This run uses the IHP SG13G2 PDK with a modified .lib file. The gates' delay, capacitance and power values were changed, so the results differ from those of the original IHP SG13G2. The other PDK files (.lef, .gds, wire RC) are unchanged.

### src/rtl/input_arbiter_pkg.sv
// Shared types and helpers for the controller input arbiter.
// Source codes, the direction vector, the FSM state and the opposite-direction sanitizer.
package input_arb_pkg;

  typedef enum logic [1:0] {
    SRC_NES  = 2'b00,
    SRC_IR   = 2'b01,
    SRC_PS2  = 2'b10,
    SRC_NONE = 2'b11
  } src_e;

  localparam logic [1:0] MODE_AUTO = 2'b11;

  typedef struct packed {
    logic up;
    logic down;
    logic left;
    logic right;
  } dir_t;

  typedef enum logic {
    ST_IDLE,
    ST_LOCKED
  } state_e;

  // Opposing presses cancel so game logic never sees an impossible direction.
  function automatic dir_t sanitize(input dir_t d);
    dir_t s;
    s = d;
    if (d.up && d.down) begin
      s.up   = 1'b0;
      s.down = 1'b0;
    end
    if (d.left && d.right) begin
      s.left  = 1'b0;
      s.right = 1'b0;
    end
    return s;
  endfunction

  function automatic src_e next_src(input src_e s);
    case (s)
      SRC_NES: return SRC_IR;
      SRC_IR:  return SRC_PS2;
      default: return SRC_NES;
    endcase
  endfunction

endpackage

### src/rtl/input_arbiter_if.sv
// Bundle between the three controller front-ends plus mode select and the arbiter.
// master drives the controller side, slave is the arbiter.
interface input_arbiter_if;
  import input_arb_pkg::*;

  logic [1:0] Choice;
  dir_t       NDir;
  logic       NReadable;
  dir_t       IDir;
  logic       IReadable;
  dir_t       PDir;
  logic       PReadable;
  logic       Up;
  logic       Down;
  logic       Left;
  logic       Right;
  logic       Valid;
  logic [1:0] Source;

  modport master (
    output Choice, NDir, NReadable, IDir, IReadable, PDir, PReadable,
    input  Up, Down, Left, Right, Valid, Source
  );

  modport slave (
    input  Choice, NDir, NReadable, IDir, IReadable, PDir, PReadable,
    output Up, Down, Left, Right, Valid, Source
  );
endinterface

### src/rtl/input_arbiter_debounce.sv
// Stability filter: load pulses only once the same vector has been sampled for DEBOUNCE_CYCLES clocks.
// Instantiated by input_arbiter only when INPUT_ARB_DEBOUNCE_EN is defined.
module input_debounce
  import input_arb_pkg::*;
#(
  parameter int unsigned DEBOUNCE_CYCLES = 250_000
) (
  input  logic clk,
  input  logic srst,
  input  dir_t din,
  input  logic sample,
  input  logic clear,
  output dir_t dout,
  output logic load
);

  localparam int unsigned CW = $clog2(DEBOUNCE_CYCLES + 1);

  dir_t          cand_reg;
  logic          have_reg;
  logic [CW-1:0] cnt_reg;
  logic          same;

  assign same = have_reg && (din == cand_reg);
  assign load = sample && same && (cnt_reg >= CW'(DEBOUNCE_CYCLES - 1));
  assign dout = cand_reg;

  // The count runs in clocks from the first sample of a vector; a differing sample restarts it.
  always_ff @(posedge clk) begin
    if (srst || clear) begin
      cand_reg <= '0;
      have_reg <= 1'b0;
      cnt_reg  <= '0;
    end else if (sample && !same) begin
      cand_reg <= din;
      have_reg <= 1'b1;
      cnt_reg  <= CW'(1);
    end else if (have_reg && (cnt_reg != {CW{1'b1}})) begin
      cnt_reg <= cnt_reg + CW'(1);
    end
  end

endmodule

### src/rtl/input_arbiter.sv
// Direction-path arbiter between NES/SNES, IR and PS2 front-ends and game logic.
// Optional stability filter on the forwarded vector: define INPUT_ARB_DEBOUNCE_EN.
module input_arbiter
  import input_arb_pkg::*;
#(
  parameter int unsigned HOLD_CYCLES     = 25_000_000,
  parameter int unsigned DEBOUNCE_CYCLES = 250_000
) (
  input logic          Clock,
  input logic          Reset,
  input_arbiter_if.slave bus
);

  localparam int unsigned CNT_W = $clog2(HOLD_CYCLES + 1);

  state_e         state_reg, state_next;
  src_e           lock_reg, lock_next;
  src_e           rr_reg, rr_next;
  logic [CNT_W-1:0] cnt_reg, cnt_next;
  dir_t           dir_reg, dir_next;
  logic           valid_reg, valid_next;
  logic [1:0]     source_reg, source_next;
  logic [1:0]     choice_prev_reg;

  dir_t       dir_arr [4];
  logic [3:0] rd;
  logic [3:0] claim;
  logic       manual, choice_changed, win_found, sample, release_lock, load_en;
  src_e       win_src, act_src, cand;
  dir_t       act_dir, load_dir;

  assign dir_arr[0] = bus.NDir;
  assign dir_arr[1] = bus.IDir;
  assign dir_arr[2] = bus.PDir;
  assign dir_arr[3] = '0;
  assign rd         = {1'b0, bus.PReadable, bus.IReadable, bus.NReadable};
  assign claim[3]   = 1'b0;

  generate
    for (genvar gi = 0; gi < 3; gi++) begin : g_claim
      assign claim[gi] = rd[gi] && (dir_arr[gi] != '0);
    end
  endgenerate

  assign manual         = (bus.Choice != MODE_AUTO);
  assign choice_changed = (bus.Choice != choice_prev_reg);

  // Round-robin pick: first claimant at or after the pointer.
  always_comb begin
    win_found = 1'b0;
    win_src   = SRC_NES;
    cand      = rr_reg;
    for (int k = 0; k < 3; k++) begin
      if (!win_found && claim[cand]) begin
        win_found = 1'b1;
        win_src   = cand;
      end
      cand = next_src(cand);
    end
  end

  assign act_src = manual ? src_e'(bus.Choice)
                 : ((state_reg == ST_LOCKED) ? lock_reg : win_src);
  assign act_dir = sanitize(dir_arr[act_src]);
  assign sample  = !choice_changed && rd[act_src]
                 && (manual || (state_reg == ST_LOCKED) || win_found);
  assign release_lock = !choice_changed && !manual && (state_reg == ST_LOCKED)
                      && !rd[lock_reg] && (cnt_reg == CNT_W'(HOLD_CYCLES - 1));

`ifdef INPUT_ARB_DEBOUNCE_EN
  logic flt_clear;
  assign flt_clear = choice_changed || release_lock
                   || (!manual && (state_reg == ST_IDLE) && !win_found);

  input_debounce #(
    .DEBOUNCE_CYCLES (DEBOUNCE_CYCLES)
  ) u_debounce (
    .clk    (Clock),
    .srst   (Reset),
    .din    (act_dir),
    .sample (sample),
    .clear  (flt_clear),
    .dout   (load_dir),
    .load   (load_en)
  );
`else
  assign load_dir = act_dir;
  assign load_en  = sample;
`endif

  always_comb begin
    state_next  = state_reg;
    lock_next   = lock_reg;
    rr_next     = rr_reg;
    cnt_next    = cnt_reg;
    dir_next    = dir_reg;
    valid_next  = valid_reg;
    source_next = source_reg;
    if (choice_changed) begin
      state_next  = ST_IDLE;
      cnt_next    = '0;
      dir_next    = '0;
      valid_next  = 1'b0;
      source_next = SRC_NONE;
    end else if (manual) begin
      state_next  = ST_IDLE;
      source_next = bus.Choice;
      if (load_en) begin
        dir_next   = load_dir;
        valid_next = 1'b1;
      end
    end else begin
      case (state_reg)
        ST_IDLE: begin
          cnt_next    = '0;
          dir_next    = '0;
          valid_next  = 1'b0;
          source_next = SRC_NONE;
          if (win_found) begin
            state_next  = ST_LOCKED;
            lock_next   = win_src;
            source_next = win_src;
            if (load_en) begin
              dir_next   = load_dir;
              valid_next = 1'b1;
            end
          end
        end
        default: begin
          if (rd[lock_reg]) begin
            cnt_next = '0;
            if (load_en) begin
              dir_next   = load_dir;
              valid_next = 1'b1;
            end
          end else if (release_lock) begin
            state_next  = ST_IDLE;
            cnt_next    = '0;
            dir_next    = '0;
            valid_next  = 1'b0;
            source_next = SRC_NONE;
            rr_next     = next_src(lock_reg);
          end else if (cnt_reg != {CNT_W{1'b1}}) begin
            cnt_next = cnt_reg + CNT_W'(1);
          end
        end
      endcase
    end
  end

  // choice_prev tracks Choice during reset so a steady mode is not seen as a change.
  always_ff @(posedge Clock) begin
    choice_prev_reg <= bus.Choice;
    if (Reset) begin
      state_reg  <= ST_IDLE;
      lock_reg   <= SRC_NES;
      rr_reg     <= SRC_NES;
      cnt_reg    <= '0;
      dir_reg    <= '0;
      valid_reg  <= 1'b0;
      source_reg <= SRC_NONE;
    end else begin
      state_reg  <= state_next;
      lock_reg   <= lock_next;
      rr_reg     <= rr_next;
      cnt_reg    <= cnt_next;
      dir_reg    <= dir_next;
      valid_reg  <= valid_next;
      source_reg <= source_next;
    end
  end

  assign bus.Up     = dir_reg.up;
  assign bus.Down   = dir_reg.down;
  assign bus.Left   = dir_reg.left;
  assign bus.Right  = dir_reg.right;
  assign bus.Valid  = valid_reg;
  assign bus.Source = source_reg;

endmodule

### src/flat_wrapper.sv
// flat-port wrapper written by rule: the top's interface ports become plain ports
module input_arbiter_flat import input_arb_pkg::*;
#(
  parameter int unsigned HOLD_CYCLES     = 25_000_000,
  parameter int unsigned DEBOUNCE_CYCLES = 250_000
)
  (Clock, Reset, bus_Choice, bus_NDir, bus_NReadable, bus_IDir, bus_IReadable, bus_PDir, bus_PReadable, bus_Up, bus_Down, bus_Left, bus_Right, bus_Valid, bus_Source);
  input_arbiter_if bus_i ();
  input logic Clock;
  input logic Reset;
  input wire logic [$bits(bus_i.Choice)-1:0] bus_Choice;
  input wire logic [$bits(bus_i.NDir)-1:0] bus_NDir;
  input wire logic [$bits(bus_i.NReadable)-1:0] bus_NReadable;
  input wire logic [$bits(bus_i.IDir)-1:0] bus_IDir;
  input wire logic [$bits(bus_i.IReadable)-1:0] bus_IReadable;
  input wire logic [$bits(bus_i.PDir)-1:0] bus_PDir;
  input wire logic [$bits(bus_i.PReadable)-1:0] bus_PReadable;
  output wire logic [$bits(bus_i.Up)-1:0] bus_Up;
  output wire logic [$bits(bus_i.Down)-1:0] bus_Down;
  output wire logic [$bits(bus_i.Left)-1:0] bus_Left;
  output wire logic [$bits(bus_i.Right)-1:0] bus_Right;
  output wire logic [$bits(bus_i.Valid)-1:0] bus_Valid;
  output wire logic [$bits(bus_i.Source)-1:0] bus_Source;
  assign bus_i.Choice = bus_Choice;
  assign bus_i.NDir = bus_NDir;
  assign bus_i.NReadable = bus_NReadable;
  assign bus_i.IDir = bus_IDir;
  assign bus_i.IReadable = bus_IReadable;
  assign bus_i.PDir = bus_PDir;
  assign bus_i.PReadable = bus_PReadable;
  assign bus_Up = bus_i.Up;
  assign bus_Down = bus_i.Down;
  assign bus_Left = bus_i.Left;
  assign bus_Right = bus_i.Right;
  assign bus_Valid = bus_i.Valid;
  assign bus_Source = bus_i.Source;
  input_arbiter #(.HOLD_CYCLES(HOLD_CYCLES), .DEBOUNCE_CYCLES(DEBOUNCE_CYCLES)) u_core (.Clock(Clock), .Reset(Reset), .bus(bus_i));
endmodule
### config.mk
export PLATFORM = ihp-sg13g2
export DESIGN_NAME = input_arbiter_flat
export DESIGN_NICKNAME = d
export VERILOG_FILES = /design/src/rtl/input_arbiter_pkg.sv /design/src/rtl/input_arbiter_if.sv /design/src/rtl/input_arbiter_debounce.sv /design/src/rtl/input_arbiter.sv /design/src/flat_wrapper.sv
export SDC_FILE = /design/constraint.sdc
export NUM_CORES = 1
export LEC_CHECK = 0
export BUFFER_PORTS_ARGS = -buffer_cell sg13g2_buf_1
export CORE_ASPECT_RATIO = 1.4
export CORE_MARGIN = 22
export CORE_UTILIZATION = 45
export CTS_CLUSTER_DIAMETER = 60
export DETAILED_ROUTE_END_ITERATION = 6
export LIB_FILES = /design/modified/sg13g2_stdcell_typ_1p20V_25C.lib
export PLACE_DENSITY = 0.68
export REMOVE_ABC_BUFFERS = 1
export SYNTH_ARGS = -nofsm -noshare
export SYNTH_HDL_FRONTEND = slang
export SYNTH_SLANG_ARGS = --single-unit
### constraint.sdc
create_clock -name Clock -period 3.3 [get_ports Clock]
set_input_delay 0.66 -clock Clock [delete_from_list [all_inputs] [get_ports Clock]]
set_output_delay 0.66 -clock Clock [all_outputs]
set_load 0.01 [all_outputs]
### ihp-sg13g2_excerpts/config.mk
# Excerpt of ihp-sg13g2/config.mk
# The design's config.mk overrides what is set with ?=.
export DONT_USE_CELLS += \
sg13g2_lgcp_1 \
sg13g2_sighold \
sg13g2_slgcp_1 \
sg13g2_dfrbp_2
export IO_PLACER_V ?= Metal2
export IO_PLACER_H ?= Metal3
export MIN_ROUTING_LAYER    ?= Metal2
export MAX_ROUTING_LAYER    ?= Metal5
### ihp-sg13g2_excerpts/tech.lef
# Excerpt of ihp-sg13g2/lef/sg13g2_tech.lef
LAYER Metal1
  TYPE ROUTING ;
  DIRECTION HORIZONTAL ;
  PITCH 0.42 ;
  WIDTH 0.16 ;
END Metal1
LAYER Metal2
  TYPE ROUTING ;
  DIRECTION VERTICAL ;
  PITCH 0.48 ;
  WIDTH 0.20 ;
END Metal2
LAYER Metal3
  TYPE ROUTING ;
  DIRECTION HORIZONTAL ;
  PITCH 0.42 ;
  WIDTH 0.20 ;
END Metal3
LAYER Metal4
  TYPE ROUTING ;
  DIRECTION VERTICAL ;
  PITCH 0.48 ;
  WIDTH 0.20 ;
END Metal4
LAYER Metal5
  TYPE ROUTING ;
  DIRECTION HORIZONTAL ;
  PITCH 0.42 ;
  WIDTH 0.20 ;
END Metal5
# Excerpt of ihp-sg13g2/lef/sg13g2_stdcell.lef
SITE CoreSite
  CLASS CORE ;
  SIZE 0.48 BY 3.78 ;
END CoreSite
### ihp-sg13g2_excerpts/setRC.tcl
# Excerpt of ihp-sg13g2/setRC.tcl
# kohm/um and pF/um, for estimates until the routed wires are extracted.
set_layer_rc -layer Metal2 -resistance 2.53519E-03 -capacitance 1.69121E-04
set_layer_rc -layer Metal3 -resistance 1.54329E-03 -capacitance 1.82832E-04
set_layer_rc -layer Metal4 -resistance 6.31424E-04 -capacitance 1.66454E-04
set_layer_rc -layer Metal5 -resistance 6.84051E-04 -capacitance 8.57431E-05
set_wire_rc -signal -resistance 2.07259E-03 -capacitance 1.73072E-04
set_wire_rc -clock -resistance 2.48603E-03 -capacitance 1.44812E-04
### ihp-sg13g2_excerpts/modified/cells.lib
/* modified .lib: these are not the original PDK's values */
/* An excerpt, not the whole library; the values are the modified ones that the flow read. It holds,
   for a selection of cell families, the type with the most instances after synthesis of run 1. It
   also covers part of the worst setup path after layout of run 1. Some of that path's arcs have
   their delay table, with only the index points near the path's slews and loads. Of an arc's
   conditions, only those that set its delay on the path are kept. Further tables are examples, with
   their first few index points only. Other cells, attributes and tables are omitted. */
/* /design/modified/sg13g2_stdcell_typ_1p20V_25C.lib (modified) */
library (sg13g2_stdcell_typ_1p20V_25C) {
  delay_model : table_lookup;
  capacitive_load_unit (1,pf);
  leakage_power_unit : "1pW";
  time_unit : "1ns";
  voltage_unit : "1V";
  nom_voltage : 1.2;
  power_lut_template (POWER_7x7ds1) {
    variable_1 : input_transition_time;
    variable_2 : total_output_net_capacitance;
  }
  lu_table_template (TIMING_DELAY_7x7ds1) {
    variable_1 : input_net_transition;
    variable_2 : total_output_net_capacitance;
  }
  power_lut_template (passive_POWER_7x1ds1) {
    variable_1 : input_transition_time;
  }
  cell (sg13g2_a21oi_1) {
    area : 9.072;
    cell_leakage_power : 133.938;
    pin (Y) {
      direction : "output";
      function : "!((A1*A2)+B1)";
      timing () {
        related_pin : "A1";
        timing_sense : negative_unate;
        timing_type : combinational;
        cell_rise (TIMING_DELAY_7x7ds1) {
          index_1 ("0.0186, 0.0966");
          index_2 ("0.001, 0.0234, 0.039");
          values ( \
            "0.03659, 0.139388, 0.209614", \
            "0.0566653, 0.164706, 0.235263" \
          );
        }
      }
      internal_power () {
        related_pin : "B1";
        rise_power (POWER_7x7ds1) {
          index_1 ("0.0186, 0.0966, 0.174");
          index_2 ("0.001, 0.0234, 0.039");
          values ( \
            "0.00251345, 0.00301494, 0.00296867", \
            "0.00244683, 0.00273601, 0.00278984", \
            "0.00261942, 0.00265021, 0.0027169" \
          );
        }
      }
    }
    pin (A1) {
      direction : "input";
      capacitance : 0.00379754;
    }
    pin (A2) {
      direction : "input";
      capacitance : 0.00384236;
    }
    pin (B1) {
      direction : "input";
      capacitance : 0.00362665;
    }
  }
  cell (sg13g2_and2_1) {
    area : 9.072;
    cell_leakage_power : 159.628;
    pin (X) {
      direction : "output";
      function : "(A*B)";
    }
    pin (A) {
      direction : "input";
      capacitance : 0.00289852;
    }
    pin (B) {
      direction : "input";
      capacitance : 0.00289118;
    }
  }
  cell (sg13g2_and3_1) {
    area : 12.7008;
    pin (X) {
      direction : "output";
      function : "(A*B*C)";
      timing () {
        related_pin : "B";
        timing_sense : positive_unate;
        timing_type : combinational;
        cell_fall (TIMING_DELAY_7x7ds1) {
          index_1 ("0.174, 0.3294, 0.6408");
          index_2 ("0.001, 0.0234, 0.039");
          values ( \
            "0.168595, 0.248921, 0.295926", \
            "0.214799, 0.300168, 0.347348", \
            "0.277983, 0.372985, 0.420469" \
          );
        }
      }
    }
    pin (A) {
      direction : "input";
      capacitance : 0.00289072;
    }
    pin (B) {
      direction : "input";
      capacitance : 0.00286643;
    }
    pin (C) {
      direction : "input";
      capacitance : 0.00287563;
    }
  }
  cell (sg13g2_buf_1) {
    area : 7.2576;
    cell_leakage_power : 94.8726;
    pin (X) {
      direction : "output";
      function : "A";
      timing () {
        related_pin : "A";
        timing_sense : positive_unate;
        timing_type : combinational;
        cell_rise (TIMING_DELAY_7x7ds1) {
          index_1 ("0.0186, 0.0966");
          index_2 ("0.001, 0.0234, 0.039, 0.0648");
          values ( \
            "0.0402577, 0.0934052, 0.128702, 0.186963", \
            "0.0672092, 0.120875, 0.156229, 0.214399" \
          );
        }
      }
    }
    pin (A) {
      direction : "input";
      capacitance : 0.00294241;
    }
  }
  cell (sg13g2_dfrbpq_1) {
    area : 48.9888;
    cell_leakage_power : 816.826;
    pin (Q) {
      direction : "output";
      function : "IQ";
      timing () {
        related_pin : "CLK";
        timing_sense : non_unate;
        timing_type : rising_edge;
        cell_rise (TIMING_DELAY_7x7ds1) {
          index_1 ("0.0186, 0.0966");
          index_2 ("0.001, 0.0234, 0.039");
          values ( \
            "0.142244, 0.201616, 0.241034", \
            "0.176434, 0.236329, 0.275852" \
          );
        }
      }
    }
    pin (CLK) {
      direction : "input";
      capacitance : 0.00301895;
      internal_power () {
        rise_power (passive_POWER_7x1ds1) {
          index_1 ("0.0186, 0.0966, 0.174");
          values ( \
            "0.00817463, 0.00788877, 0.00790831" \
          );
        }
      }
    }
    pin (D) {
      direction : "input";
      capacitance : 0.00154739;
    }
    pin (RESET_B) {
      direction : "input";
      capacitance : 0.00554446;
    }
    ff (IQ,IQN) {
      clear : "RESET_B'";
      clocked_on : "CLK";
      next_state : "D";
    }
  }
  cell (sg13g2_inv_1) {
    area : 5.4432;
    cell_leakage_power : 85.6844;
    pin (Y) {
      direction : "output";
      function : "!(A)";
      timing () {
        related_pin : "A";
        timing_sense : negative_unate;
        timing_type : combinational;
        cell_rise (TIMING_DELAY_7x7ds1) {
          index_1 ("0.0186, 0.0966");
          index_2 ("0.001, 0.0234, 0.039");
          values ( \
            "0.0312583, 0.129043, 0.194768", \
            "0.0605468, 0.193616, 0.26196" \
          );
        }
      }
    }
    pin (A) {
      direction : "input";
      capacitance : 0.0030395;
    }
  }
  cell (sg13g2_mux2_1) {
    area : 18.144;
    cell_leakage_power : 455.727;
    pin (X) {
      direction : "output";
      function : "(!S*A0)+(S*A1)";
      timing () {
        related_pin : "S";
        timing_sense : negative_unate;
        timing_type : combinational;
        when : "(A0 * !A1)";
        cell_rise (TIMING_DELAY_7x7ds1) {
          index_1 ("0.0966, 0.174, 0.3294");
          index_2 ("0.001, 0.0234");
          values ( \
            "0.156306, 0.229119", \
            "0.178052, 0.250838", \
            "0.208916, 0.28177" \
          );
        }
      }
    }
    pin (A0) {
      direction : "input";
      capacitance : 0.00383716;
    }
    pin (A1) {
      direction : "input";
      capacitance : 0.00398076;
    }
    pin (S) {
      direction : "input";
      capacitance : 0.00696943;
    }
  }
  cell (sg13g2_nand3_1) {
    area : 9.072;
    cell_leakage_power : 133.393;
    pin (Y) {
      direction : "output";
      function : "!(A*B*C)";
      timing () {
        related_pin : "B";
        timing_sense : negative_unate;
        timing_type : combinational;
        cell_fall (TIMING_DELAY_7x7ds1) {
          index_1 ("0.174, 0.3294");
          index_2 ("0.001, 0.0234");
          values ( \
            "0.0964369, 0.254611", \
            "0.119542, 0.308527" \
          );
        }
      }
    }
    pin (A) {
      direction : "input";
      capacitance : 0.00302376;
    }
    pin (B) {
      direction : "input";
      capacitance : 0.00315996;
    }
    pin (C) {
      direction : "input";
      capacitance : 0.00312813;
    }
  }
  cell (sg13g2_nand4_1) {
    area : 10.8864;
    pin (Y) {
      direction : "output";
      function : "!(A*B*C*D)";
      timing () {
        related_pin : "C";
        timing_sense : negative_unate;
        timing_type : combinational;
        cell_fall (TIMING_DELAY_7x7ds1) {
          index_1 ("0.0966, 0.174, 0.3294, 0.6408");
          index_2 ("0.0234, 0.039, 0.0648");
          values ( \
            "0.287102, 0.410026, 0.612881", \
            "0.31317, 0.436788, 0.639716", \
            "0.359991, 0.487556, 0.692292", \
            "0.43981, 0.57861, 0.793643" \
          );
        }
      }
    }
    pin (A) {
      direction : "input";
      capacitance : 0.00301458;
    }
    pin (B) {
      direction : "input";
      capacitance : 0.00316086;
    }
    pin (C) {
      direction : "input";
      capacitance : 0.00318052;
    }
    pin (D) {
      direction : "input";
      capacitance : 0.00314931;
    }
  }
  cell (sg13g2_nor2_1) {
    area : 7.2576;
    cell_leakage_power : 82.0943;
    pin (Y) {
      direction : "output";
      function : "!(A+B)";
    }
    pin (A) {
      direction : "input";
      capacitance : 0.003588;
    }
    pin (B) {
      direction : "input";
      capacitance : 0.00344449;
    }
  }
  cell (sg13g2_nor2_2) {
    area : 10.8864;
    pin (Y) {
      direction : "output";
      function : "!(A+B)";
      timing () {
        related_pin : "B";
        timing_sense : negative_unate;
        timing_type : combinational;
        cell_rise (TIMING_DELAY_7x7ds1) {
          index_1 ("0.0186, 0.0966, 0.174");
          index_2 ("0.0234, 0.039");
          values ( \
            "0.139044, 0.202965", \
            "0.186539, 0.251895", \
            "0.226258, 0.297395" \
          );
        }
      }
    }
    pin (A) {
      direction : "input";
      capacitance : 0.00684792;
    }
    pin (B) {
      direction : "input";
      capacitance : 0.0066131;
    }
  }
  cell (sg13g2_nor4_1) {
    area : 10.8864;
    pin (Y) {
      direction : "output";
      function : "!(A+B+C+D)";
      timing () {
        related_pin : "D";
        timing_sense : negative_unate;
        timing_type : combinational;
        cell_rise (TIMING_DELAY_7x7ds1) {
          index_1 ("0.0186, 0.0966, 0.174");
          index_2 ("0.001, 0.0234, 0.039");
          values ( \
            "0.0997954, 0.476958, 0.733729", \
            "0.134037, 0.512624, 0.770595", \
            "0.160632, 0.550567, 0.808319" \
          );
        }
      }
    }
    pin (A) {
      direction : "input";
      capacitance : 0.00352436;
    }
    pin (B) {
      direction : "input";
      capacitance : 0.00354354;
    }
    pin (C) {
      direction : "input";
      capacitance : 0.00350735;
    }
    pin (D) {
      direction : "input";
      capacitance : 0.00334246;
    }
  }
  cell (sg13g2_o21ai_1) {
    area : 9.072;
    cell_leakage_power : 141.837;
    pin (Y) {
      direction : "output";
      function : "!((A1+A2)*B1)";
      timing () {
        related_pin : "A1";
        timing_sense : negative_unate;
        timing_type : combinational;
        cell_rise (TIMING_DELAY_7x7ds1) {
          index_1 ("0.0186, 0.0966, 0.174");
          index_2 ("0.001, 0.0234, 0.039");
          values ( \
            "0.0588205, 0.196792, 0.291266", \
            "0.0839065, 0.225308, 0.320031", \
            "0.100218, 0.249713, 0.344783" \
          );
        }
      }
      internal_power () {
        related_pin : "B1";
        rise_power (POWER_7x7ds1) {
          index_1 ("0.0186, 0.0966");
          index_2 ("0.001, 0.0234");
          values ( \
            "0.00144996, 0.00188966", \
            "0.00131865, 0.00168758" \
          );
        }
      }
    }
    pin (A1) {
      direction : "input";
      capacitance : 0.00411329;
    }
    pin (A2) {
      direction : "input";
      capacitance : 0.00407553;
    }
    pin (B1) {
      direction : "input";
      capacitance : 0.00391575;
    }
  }
  cell (sg13g2_or4_1) {
    area : 14.5152;
    cell_leakage_power : 106.734;
    pin (X) {
      direction : "output";
      function : "(A+B+C+D)";
      timing () {
        related_pin : "A";
        timing_sense : positive_unate;
        timing_type : combinational;
        cell_rise (TIMING_DELAY_7x7ds1) {
          index_1 ("0.0186, 0.0966");
          index_2 ("0.001, 0.0234, 0.039");
          values ( \
            "0.0952455, 0.193439, 0.25574", \
            "0.155988, 0.253966, 0.316288" \
          );
        }
      }
    }
    pin (A) {
      direction : "input";
      capacitance : 0.0038559;
    }
    pin (B) {
      direction : "input";
      capacitance : 0.00372075;
    }
    pin (C) {
      direction : "input";
      capacitance : 0.00367194;
    }
    pin (D) {
      direction : "input";
      capacitance : 0.00354961;
    }
  }
  cell (sg13g2_tiehi) {
    area : 7.2576;
    cell_leakage_power : 92.3251;
    pin (L_HI) {
      direction : "output";
      function : "1";
    }
  }
  cell (sg13g2_xnor2_1) {
    area : 14.5152;
    cell_leakage_power : 259.04;
    pin (Y) {
      direction : "output";
      function : "!(A^B)";
      timing () {
        related_pin : "A";
        timing_sense : non_unate;
        timing_type : combinational;
        cell_rise (TIMING_DELAY_7x7ds1) {
          index_1 ("0.0186, 0.0966, 0.174");
          index_2 ("0.001, 0.0234");
          values ( \
            "0.0527642, 0.180823", \
            "0.0794797, 0.212026", \
            "0.0960758, 0.238976" \
          );
        }
      }
    }
    pin (A) {
      direction : "input";
      capacitance : 0.00820781;
    }
    pin (B) {
      direction : "input";
      capacitance : 0.00742893;
    }
  }
}
Results with the modified .lib:
# The excerpt's cells in the synthesized netlist of run 1
synth_cell_usage:
  columns: ["cell", "count", "total_area_um2"]
  rows:
  - ["dfrbpq_1", 39, 1910.6]
  - ["a21oi_1", 32, 290.3]
  - ["nor2_1", 29, 210.5]
  - ["o21ai_1", 24, 217.7]
  - ["nand3_1", 23, 208.7]
  - ["inv_1", 22, 119.8]
  - ["nand4_1", 17, 185.1]
  - ["and2_1", 16, 145.2]
  - ["buf_1", 10, 72.6]
  - ["mux2_1", 6, 108.9]
  - ["or4_1", 6, 87.1]
  - ["and3_1", 6, 76.2]
  - ["xnor2_1", 4, 58.1]
  - ["nor4_1", 3, 32.7]
  - ["nor2_2", 2, 21.8]
  - ["tiehi", 1, 7.3]
  - ["types not in the excerpt (18)", 94, 1057.6]
  - ["total", 334, 4809.8]

# Slew, load and delay along the final worst setup path of run 1
# Extracted parasitics: loads include the wires, and delays are computed at the effective capacitance, not at the whole load.
layout_launch:
  path_type: "in2reg"
  port_arrival_ns: 0.6600
layout_path_arcs:
  columns: ["cell", "pins", "edge_in_out", "input_wire_delay_ns", "input_transition_ns", "fanout", "output_load_pF", "cell_delay_ns"]
  rows:
  - ["buf_1", "A to X", "rise to rise", 0.0000, 0.0001, 7, 0.0298, 0.1011]
  - ["nand4_1", "B to Y", "rise to fall", 0.0003, 0.1028, 2, 0.0125, 0.1935]
  - ["nor4_1", "D to Y", "fall to rise", 0.0002, 0.1704, 1, 0.0038, 0.2078]
  - ["nand4_1", "C to Y", "rise to fall", 0.0000, 0.2023, 7, 0.0307, 0.3796]
  - ["and3_1", "B to X", "fall to fall", 0.0002, 0.3609, 3, 0.0310, 0.3302]
  - ["nor2_2", "B to Y", "fall to rise", 0.0002, 0.1407, 7, 0.0362, 0.2654]
  - ["nand3_1", "B to Y", "rise to fall", 0.0005, 0.2742, 1, 0.0085, 0.1706]
  - ["mux2_1", "S to X", "fall to rise", 0.0001, 0.1196, 1, 0.0020, 0.1662]
layout_path_end:
  t_arrival_ns: 2.4761
  required_time_ns: 3.3827
  slack_ns: 0.9066

Results with the modified .lib:
==> impl_metrics.json, run 1 <==
{
  "outcome": "finished, final reports clean",
  "clock-root-buffer": "buf_4",
  "grt_max_degree": 9,
  "die_w_um": 131,
  "grt_setup_unrepaired": "no",
  "cts_buffers": 9,
  "end_kind": "flip-flop",
  "cp.required_ns": 3.38,
  "io_pins": 26,
  "cts_sinks": 39,
  "stdcell_count": 409,
  "rr_startpoint": "u_core.cnt_reg[11]",
  "cts.htree.levels": 3,
  "final_core_util_pct": 51.3,
  "drc": 0,
  "core_area_sq_um": 10500,
  "io_buffers": 25,
  "arrival_ns": 2.48,
  "syn_to_final_growth_pct": 12.2,
  "worstSetupStartpoint": "bus_Choice[1]",
  "dp_cells": 399,
  "max_slew.worst_pin.slew_ns": 0.533,
  "largest_reg_flops": 25,
  "initial_utilization_pct": 45.8,
  "r2r_slack_ns": 1.19,
  "yosys_warnings": 1,
  "nNetsFinal": 429,
  "max-cap-violations": 0,
  "setup_tns_ns": 0,
  "ir_drop_uv": 1290,
  "dp_worst_setup_slack_ns": 0.709,
  "cts_setup_buffers": 0,
  "clockBufferDepth": 2,
  "cts-resized-gates": 0,
  "die_h_um": 166,
  "cts_tree": "done",
  "yosysUniqueCellTypes": 34,
  "critical_path_class": "input pin to flip-flop",
  "diodes": 0,
  "hold_ws_ns": 0.282,
  "antenna_found_initial": 0,
  "finalSetupViolCount": 0,
  "dieArea_sq_um": 21900,
  "placementRows": 32,
  "ys_seq_elements": 39,
  "hold_viol_final": 0,
  "total_power_mw": 0.773,
  "fmax_mhz": 418,
  "clk_latency_ns": 0.19,
  "worstHoldStart": "u_core.cnt_reg[22]",
  "drt_iter0_markers": 159,
  "path_max_fanout": 7,
  "grt_pass1_vias": 2513,
  "place_hpwl_mm": 7.76,
  "syn_area_per_cell_sq_um": 14.4,
  "final_cell_area_sq_um": 5400,
  "power.density_nw_per_um2": 143,
  "setup_ws_ns": 0.907,
  "skew_ns": 0.00611,
  "grt_overflow": 0,
  "hold_buffers": 0,
  "wl_per_cell_um": 24.0,
  "gp_congestion": 0.531,
  "drtPass1Iterations": 4,
  "drt.antenna.violating_nets": 0,
  "synth-seq-area-share_pct": 39.7,
  "placed_area_sq_um": 5260,
  "drive_above_1_share_pct": 5.87,
  "finalMaxSlewViolations": 0,
  "finalCritPeriodShare_pct": 72.5,
  "netlist_area_sq_um": 4810,
  "routed_wl_mm": 9.82,
  "period_minus_slack_ns": 2.39,
  "grtUsageTotal_pct": 6.38,
  "synth_cells": 334,
  "min_path_type": "flip-flop to flip-flop",
  "clk_pin_slew_ns": 0.03,
  "viasPerCell": 6.46,
  "drv_fanout": 0,
  "grt_pass1_wl_mm": 15.8,
  "cp-start-kind": "input pin",
  "vias": 2644,
  "max-slew-margin-rel_pct": 78.8,
  "tap-cell-count": 0,
  "p_leak_nw": 508
}
## logic make-up (layout without fill, tap and decap cells)
| logic type | Yosys count | after routing | share of synthesized area, % |
|---|---|---|---|
| AO/OA/AOI/OAI | 82 | 82 | 17.7 |
| XOR/XNOR | 4 | 4 | 1.21 |
| buffers and inverters | 35 | 72 | 4.90 |
| flip-flops | 39 | 39 | 39.7 |
| multiplexers | 6 | 6 | 2.26 |
| other | 1 | 39 | 0.151 |
| AND/OR/NAND/NOR | 167 | 167 | 34.1 |
## power by group
| part | internal (mW) | switching, mW |
|---|---|---|
| Sequential | 0.474 | 0.00201 |
| Clock | 0.0972 | 0.118 |
| Combinational | 0.0243 | 0.0566 |
## layout make-up
cell class | instances | area [sq um]
fill | 641 | 5110
multi-input combinational | 259 | 2660
sequential | 39 | 1910
timing repair buffer | 40 | 290
tie | 39 | 283
clock buffer | 9 | 131
inverter | 22 | 120
clock inverter | 1 | 5.44
## routing by layer
| layer | GRT usage [%] | vias to the layer above | routed length [um] |
|---|---|---|---|
| Metal2 | 18.0 | 1216 | 5490 |
| Metal4 | 0 | 2 | 376 |
| Metal3 | 8.67 | 65 | 3940 |
| Metal1 | - | 1361 | - |
| Metal5 | 0 | - | 10 |
## layout by cell type (no fill, tap or decap), types with 6 or more instances in the layout
cell and count:
dfrbpq_1 39, nand3_1 23, a221oi_1 10, nand2_1 20, buf_1 40, nand4_1 17, and2_1 16, nor3_1 11
a21oi_1 32, o21ai_1 24, mux2_1 6, buf_4 9, nor2_1 29, and3_1 6, a21o_1 12, tiehi 39
inv_1 23, or4_1 6
## worst max-delay path: stages
cell	delay, ns
buf_1	0.10
nand4_1	0.19
nor4_1	0.21
nand4_1	0.38
and3_1	0.33
nor2_2	0.27
nand3_1	0.17
mux2_1	0.17
## cells in the mapped netlist
library cell	instances	area share, %
a21o_1	12	3.2
a21oi_1	32	6.0
a221oi_1	10	3.0
a22oi_1	4	0.90
and2_1	16	3.0
and2_2	2	0.45
and3_1	6	1.6
and3_2	2	0.53
and4_1	5	1.5
and4_2	3	1.0
buf_1	10	1.5
buf_4	3	0.91
dfrbpq_1	39	40
inv_1	22	2.5
mux2_1	6	2.3
nand2_1	20	3.0
nand2_2	2	0.45
nand2b_1	5	0.94
nand3_1	23	4.3
nand3b_1	2	0.53
nand4_1	17	3.8
nor2_1	29	4.4
nor2_2	2	0.45
nor2b_1	5	0.94
nor3_1	11	2.1
nor4_1	3	0.68
nor4_2	3	1.4
o21ai_1	24	4.5
or2_1	3	0.57
or3_1	1	0.26
or4_1	6	1.8
or4_2	1	0.34
tiehi	1	0.15
xnor2_1	4	1.2
## final timing paths
| check | endpoint | cells past startpoint |
|---|---|---|
| worst max register to register | u_core.cnt_reg[14] | 7 |
| worst min register to register | u_core.cnt_reg[22] | 2 |
| worst min-delay path | u_core.cnt_reg[22] | 2 |
| worst max-delay path | u_core.cnt_reg[14] | 8 |
Note: power is estimated with default switching activity, not from simulation.
==> run 2: changes to the inputs <==
- ABC_AREA: default -> 1
- PLACE_DENSITY: 0.68 -> 0.7
- clock period: 3.3 -> 2.1 ns (I/O delays scaled with it)
Results with the modified .lib:
==> impl_metrics.json, run 2 <==
{
  "gp_congestion": 0.532,
  "fill_cells": 651,
  "outcome": "finished, final reports clean",
  "yosys_warnings": 1,
  "power.density_nw_per_um2": 212,
  "io_pins": 26,
  "placementRows": 32,
  "worstHoldStart": "u_core.cnt_reg[16]",
  "drive_above_1_share_pct": 7.80,
  "fmax_mhz": 503,
  "netlist_area_sq_um": 4800,
  "place_hpwl_mm": 7.81,
  "viasPerCell": 5.55,
  "initial_utilization_pct": 45.7,
  "drv_fanout": 0,
  "cp.required_ns": 2.18,
  "clockBufferDepth": 2,
  "synthTopCellsByArea": "dfrbpq_1 (40%), a21oi_1 (14%), nand2_1 (13%)",
  "clk_latency_ns": 0.20,
  "core_area_sq_um": 10500,
  "layout_commonest_cell": "nand2_1",
  "cp-start-kind": "flip-flop",
  "routed_wl_mm": 9.71,
  "ys_seq_elements": 39,
  "path_max_fanout": 5,
  "swShare_pct": 23.2,
  "hold_viol_final": 0,
  "p_leak_nw": 462,
  "die_h_um": 166,
  "end_kind": "flip-flop",
  "synth_top_area_share_pct": 39.8,
  "skew_ns": 0.00423,
  "min_path_type": "flip-flop to flip-flop",
  "cts_tree": "done",
  "grt_overflow": 0,
  "clockPowerShare_pct": 27.3,
  "dieArea_sq_um": 21800,
  "cts_sinks": 39,
  "cts_buffers": 9,
  "clk_pin_slew_ns": 0.04,
  "ir_drop_uv": 1900,
  "drc": 0,
  "syn_to_final_growth_pct": 21.5,
  "arrival_ns": 2.06,
  "synth_top_area_cell": "dfrbpq_1",
  "finalCritPeriodShare_pct": 94.6,
  "synth-seq-area-share_pct": 39.8,
  "grt_pass1_vias": 2609,
  "r2r-end": "u_core.cnt_reg[13]",
  "vias": 2845,
  "synth_common_cells": "nand2_1 (86), a21oi_1 (74), inv_1 (66)",
  "largest_reg_flops": 25,
  "period_minus_slack_ns": 1.99,
  "drt.antenna.violating_nets": 0,
  "syn_area_per_cell_sq_um": 12.1,
  "grtUsageTotal_pct": 6.19,
  "grt_pass1_wl_mm": 15.5,
  "p_seq_share_pct": 60.9,
  "power_frac_comb_pct": 11.8,
  "max-cap-violations": 0,
  "grt_max_degree": 9,
  "p_int_mw": 0.949,
  "r2r_slack_ns": 0.11,
  "max_slew.worst_pin.slew_ns": 0.252,
  "power_switching_mw": 0.287,
  "mostFrequentLayoutCells": "nand2_1 (85), a21oi_1 (72), inv_1 (65)",
  "critical_path_class": "flip-flop to flip-flop",
  "wl_per_cell_um": 18.9,
  "diodes": 0,
  "finalSetupViolCount": 0,
  "hold_buffers": 0,
  "yosysMostFrequentCell": "nand2_1",
  "drtPass1Iterations": 4,
  "hold_ws_ns": 0.262,
  "rr_startpoint": "u_core.cnt_reg[0]",
  "die_w_um": 131,
  "synth_cells": 397,
  "max-slew-margin-rel_pct": 89.9,
  "tap-cell-count": 0,
  "clock-root-buffer": "buf_4",
  "yosysUniqueCellTypes": 24,
  "nNetsFinal": 533,
  "io_buffers": 25,
  "cts.htree.levels": 3,
  "drt_iter0_markers": 158,
  "antenna_found_initial": 0,
  "grt_setup_unrepaired": "yes",
  "finalMaxSlewViolations": 0,
  "cp-endpoint": "u_core.cnt_reg[13]",
  "worst_r2r_path_depth": 16,
  "worstSetupStartpoint": "u_core.cnt_reg[0]",
  "setup_tns_ns": 0,
  "synth_top_flop_cell": "dfrbpq_1"
}
## run 2: layout make-up
class                      instances  area (sq um)  area share, %
multi-input combinational        283          2490           42.7
sequential                        39          1920           32.9
timing repair buffer              75           637           10.9
inverter                          67           370           6.35
tie                               39           283           4.86
clock buffer                       9           131           2.24
clock inverter                     1          5.44         0.0934
## run 2: what timing repair did
| action | 4_1_cts | 5_1_grt |
|---|---|---|
| setup buffers | 0 | 10 |
| endpoints found under the setup margin | 0 | 30 |
| gates resized for setup | 0 | 25 |
## run 2: cells by family (layout without fill, tap and decap cells)
kind of cell	Yosys count	after routing	synth area share, %
xor+xnor	2	2	0.605
flops	39	39	39.8
buf+inv	74	152	8.81
other cells	1	39	0.151
simple gates	181	181	31.5
compound gates	100	100	19.1
## run 2: stage by stage
stage                     total power, mW  cells  util (%)  area [sq um]  setup slack, ns
after global placement              0.892    493      52.4          5500           0.0472
after CTS                            1.24    503      53.7          5640           0.0461
final                                1.24    513      55.5          5830            0.113
after floorplan                     0.844    428         -          5020           -0.326
after global routing                 1.30    513      55.5          5830          -0.0482
after detailed placement            0.894    493      52.4          5500           0.0128
## run 2: power groups by stage
stage	clock, mW	combinational (mW)	sequential [mW]
CTS	0.351	0.134	0.752
global placement	0	0.132	0.760
floorplan	0	0.0849	0.759
detailed placement	0	0.134	0.760
global route	0.382	0.164	0.753
finish	0.337	0.146	0.753
## run 2: critical path: stages (launching register included)
cell,delay [ns]
dfrbpq_2,0.18
nand2_2,0.06
nor2_2,0.13
nand4_1,0.21
nor2_2,0.14
nand4_1,0.11
buf_2,0.09
nor2_2,0.08
nand4_1,0.11
buf_2,0.09
nor2b_2,0.10
nand4_1,0.17
nand2_2,0.11
buf_8,0.09
buf_8,0.06
nand2_2,0.06
o21ai_1,0.08
## run 2: how the worst min path moves through the flow
stage / to / slack [ns] / cells after the start
2_1_floorplan: u_core.cnt_reg[21] / 0.23 / 2
3_3_place_gp: u_core.cnt_reg[21] / 0.24 / 2
3_5_place_dp: u_core.cnt_reg[21] / 0.24 / 2
4_1_cts: u_core.cnt_reg[21] / 0.25 / 2
5_1_grt: u_core.cnt_reg[16] / 0.28 / 2
6_report: u_core.cnt_reg[16] / 0.26 / 2
## run 2: metal layers
| layer | wire length [um] | GRT usage, % |
|---|---|---|
| Metal4 | 341 | 0 |
| Metal5 | 0 | 0 |
| Metal2 | 5800 | 18.1 |
| Metal3 | 3570 | 7.95 |
==> run 3: changes to the inputs <==
- PLACE_DENSITY: 0.7 -> 0.66
Results with the modified .lib:
==> impl_metrics.json, run 3 (synthesized netlist as in run 2, its figures left out) <==
{
  "cts_buffers": 9,
  "hold_ws_ns": 0.257,
  "cp_common_cell": "nand4_1",
  "grt_pass1_vias": 2675,
  "skew_ns": 0.00444,
  "crit_family": "simple AND/OR/NAND/NOR gates",
  "power.density_nw_per_um2": 216,
  "clockBufferDepth": 2,
  "grtUsagemetal4_pct": 0,
  "cp_slowest_stage_delay_ns": 0.19,
  "power_switching_mw": 0.284,
  "largest_reg_flops": 25,
  "drv_fanout": 0,
  "path_cells": "nand2_2 -> nor2_2 -> nand4_1 -> nor2_2 -> nand4_1 -> nor2_2 -> nand4_1 -> buf_1 -> nor2b_2 -> nand4_1 -> nand2_2 -> buf_1 -> buf_1 -> a21oi_1",
  "initial_utilization_pct": 45.7,
  "cp-start-kind": "flip-flop",
  "grtUsageTotal_pct": 6.32,
  "clk_pin_slew_ns": 0.04,
  "dp_cells": 491,
  "grt_overflow": 0,
  "drc": 0,
  "core_area_sq_um": 10500,
  "finalMaxSlewViolations": 0,
  "hold_viol_final": 0,
  "antenna_found_initial": 0,
  "ir_drop_uv": 3720,
  "clockPowerShare_pct": 27.4,
  "die_h_um": 166,
  "drt.antenna.violating_nets": 0,
  "cts.htree.levels": 3,
  "cp.required_ns": 2.18,
  "mostFrequentLayoutCells": "nand2_1 (86), a21oi_1 (72), inv_1 (65)",
  "tap-cell-count": 0,
  "cts_sinks": 39,
  "io_buffers": 25,
  "finalSetupViolCount": 0,
  "outcome": "finished, final reports clean",
  "clock-root-buffer": "buf_4",
  "use_metal2_pct": 17.9,
  "fmax_mhz": 506,
  "p_seq_share_pct": 61.5,
  "hold_buffers": 0,
  "p_int_mw": 0.940,
  "grt_pass1_wl_mm": 15.9,
  "drive_above_1_share_pct": 5.75,
  "grt_max_degree": 9,
  "placementRows": 32,
  "dieArea_sq_um": 21800,
  "max-cap-violations": 0,
  "period_minus_slack_ns": 1.98,
  "place_hpwl_mm": 7.79,
  "grt_use_metal3_pct": 8.50,
  "power_frac_comb_pct": 11.2,
  "end_kind": "flip-flop",
  "arrival_ns": 2.06,
  "vias": 2798,
  "gp_congestion": 0.517,
  "crit_buf_inv": 3,
  "total_power_mw": 1.22,
  "drtPass1Iterations": 4,
  "finalCritPeriodShare_pct": 94.1,
  "drt_iter0_markers": 139,
  "critical_path_class": "flip-flop to flip-flop",
  "diodes": 0,
  "nNetsFinal": 524,
  "swShare_pct": 23.2,
  "stdcell_count": 504,
  "grt_setup_unrepaired": "yes",
  "slowest_stage": "dfrbpq_1",
  "syn_to_final_growth_pct": 18.1,
  "routed_wl_mm": 9.74,
  "clk_latency_ns": 0.19,
  "max_slew.worst_pin.slew_ns": 0.390,
  "io_pins": 26,
  "min_path_type": "flip-flop to flip-flop",
  "wl_per_cell_um": 19.3,
  "layout_commonest_cell": "nand2_1",
  "path_max_fanout": 8,
  "top_usage_layer": "Metal2",
  "die_w_um": 131,
  "max-slew-margin-rel_pct": 84.4,
  "viasPerCell": 5.55,
  "p_leak_nw": 471,
  "cts_tree": "done"
}
run 3: final timing paths:
check / start / endpoint / slack (ns) / depth (start not counted)
max: u_core.cnt_reg[1] / u_core.cnt_reg[2] / 0.12 / 14
min reg2reg: u_core.cnt_reg[21] / u_core.cnt_reg[21] / 0.26 / 2
min: u_core.cnt_reg[21] / u_core.cnt_reg[21] / 0.26 / 2
max reg2reg: u_core.cnt_reg[1] / u_core.cnt_reg[2] / 0.12 / 14
run 3: timing repair:
action	CTS	global route
setup endpoints to repair	0	31
resized for setup	0	10
setup buffers	0	3
run 3: layer usage:
layer / wire length, um / vias to the layer above / part of all wire (%)
Metal3: 3610 / 63 / 37
Metal1: - / 1515 / -
Metal4: 399 / 0 / 4.1
Metal5: 0 / - / 0
Metal2: 5720 / 1220 / 59
run 3: layout make-up:
class / count / area, sq um
clock buffers: 9 / 131
clock inverters: 1 / 5.44
fillers: 669 / 4840
inverters: 67 / 370
multi-input cells: 283 / 2480
flip-flops and latches: 39 / 1910
tie cells: 39 / 283
repair buffers: 66 / 484
run 3: power by group through the flow:
stage,clock network (mW),logic (mW),registers [mW]
after detailed placement,0,0.134,0.760
after CTS,0.351,0.135,0.752
after global routing,0.382,0.156,0.752
after global placement,0,0.132,0.760
final,0.335,0.137,0.752
after floorplan,0,0.0849,0.759
run 3: per-stage QoR:
stage | area (sq um) | util (%) | worst slack [ns] | setup TNS (ns)
final | 5670 | 54.0 | 0.125 | 0
after global routing | 5670 | 54.0 | -0.0454 | -0.502
after CTS | 5620 | 53.4 | 0.0497 | 0
after detailed placement | 5480 | 52.1 | -0.0300 | -0.0578
after global placement | 5480 | 52.1 | 0.0261 | 0
after floorplan | 5020 | - | -0.326 | -7.31
run 3: worst reg2reg max path, delay by kind of cell (launching register included):
kind	cells	stage delay (ns)
and+or+nand+nor	10	1.30
AOI/OAI and AO/OA	1	0.05
buffers and inverters	3	0.35
DFF	1	0.19
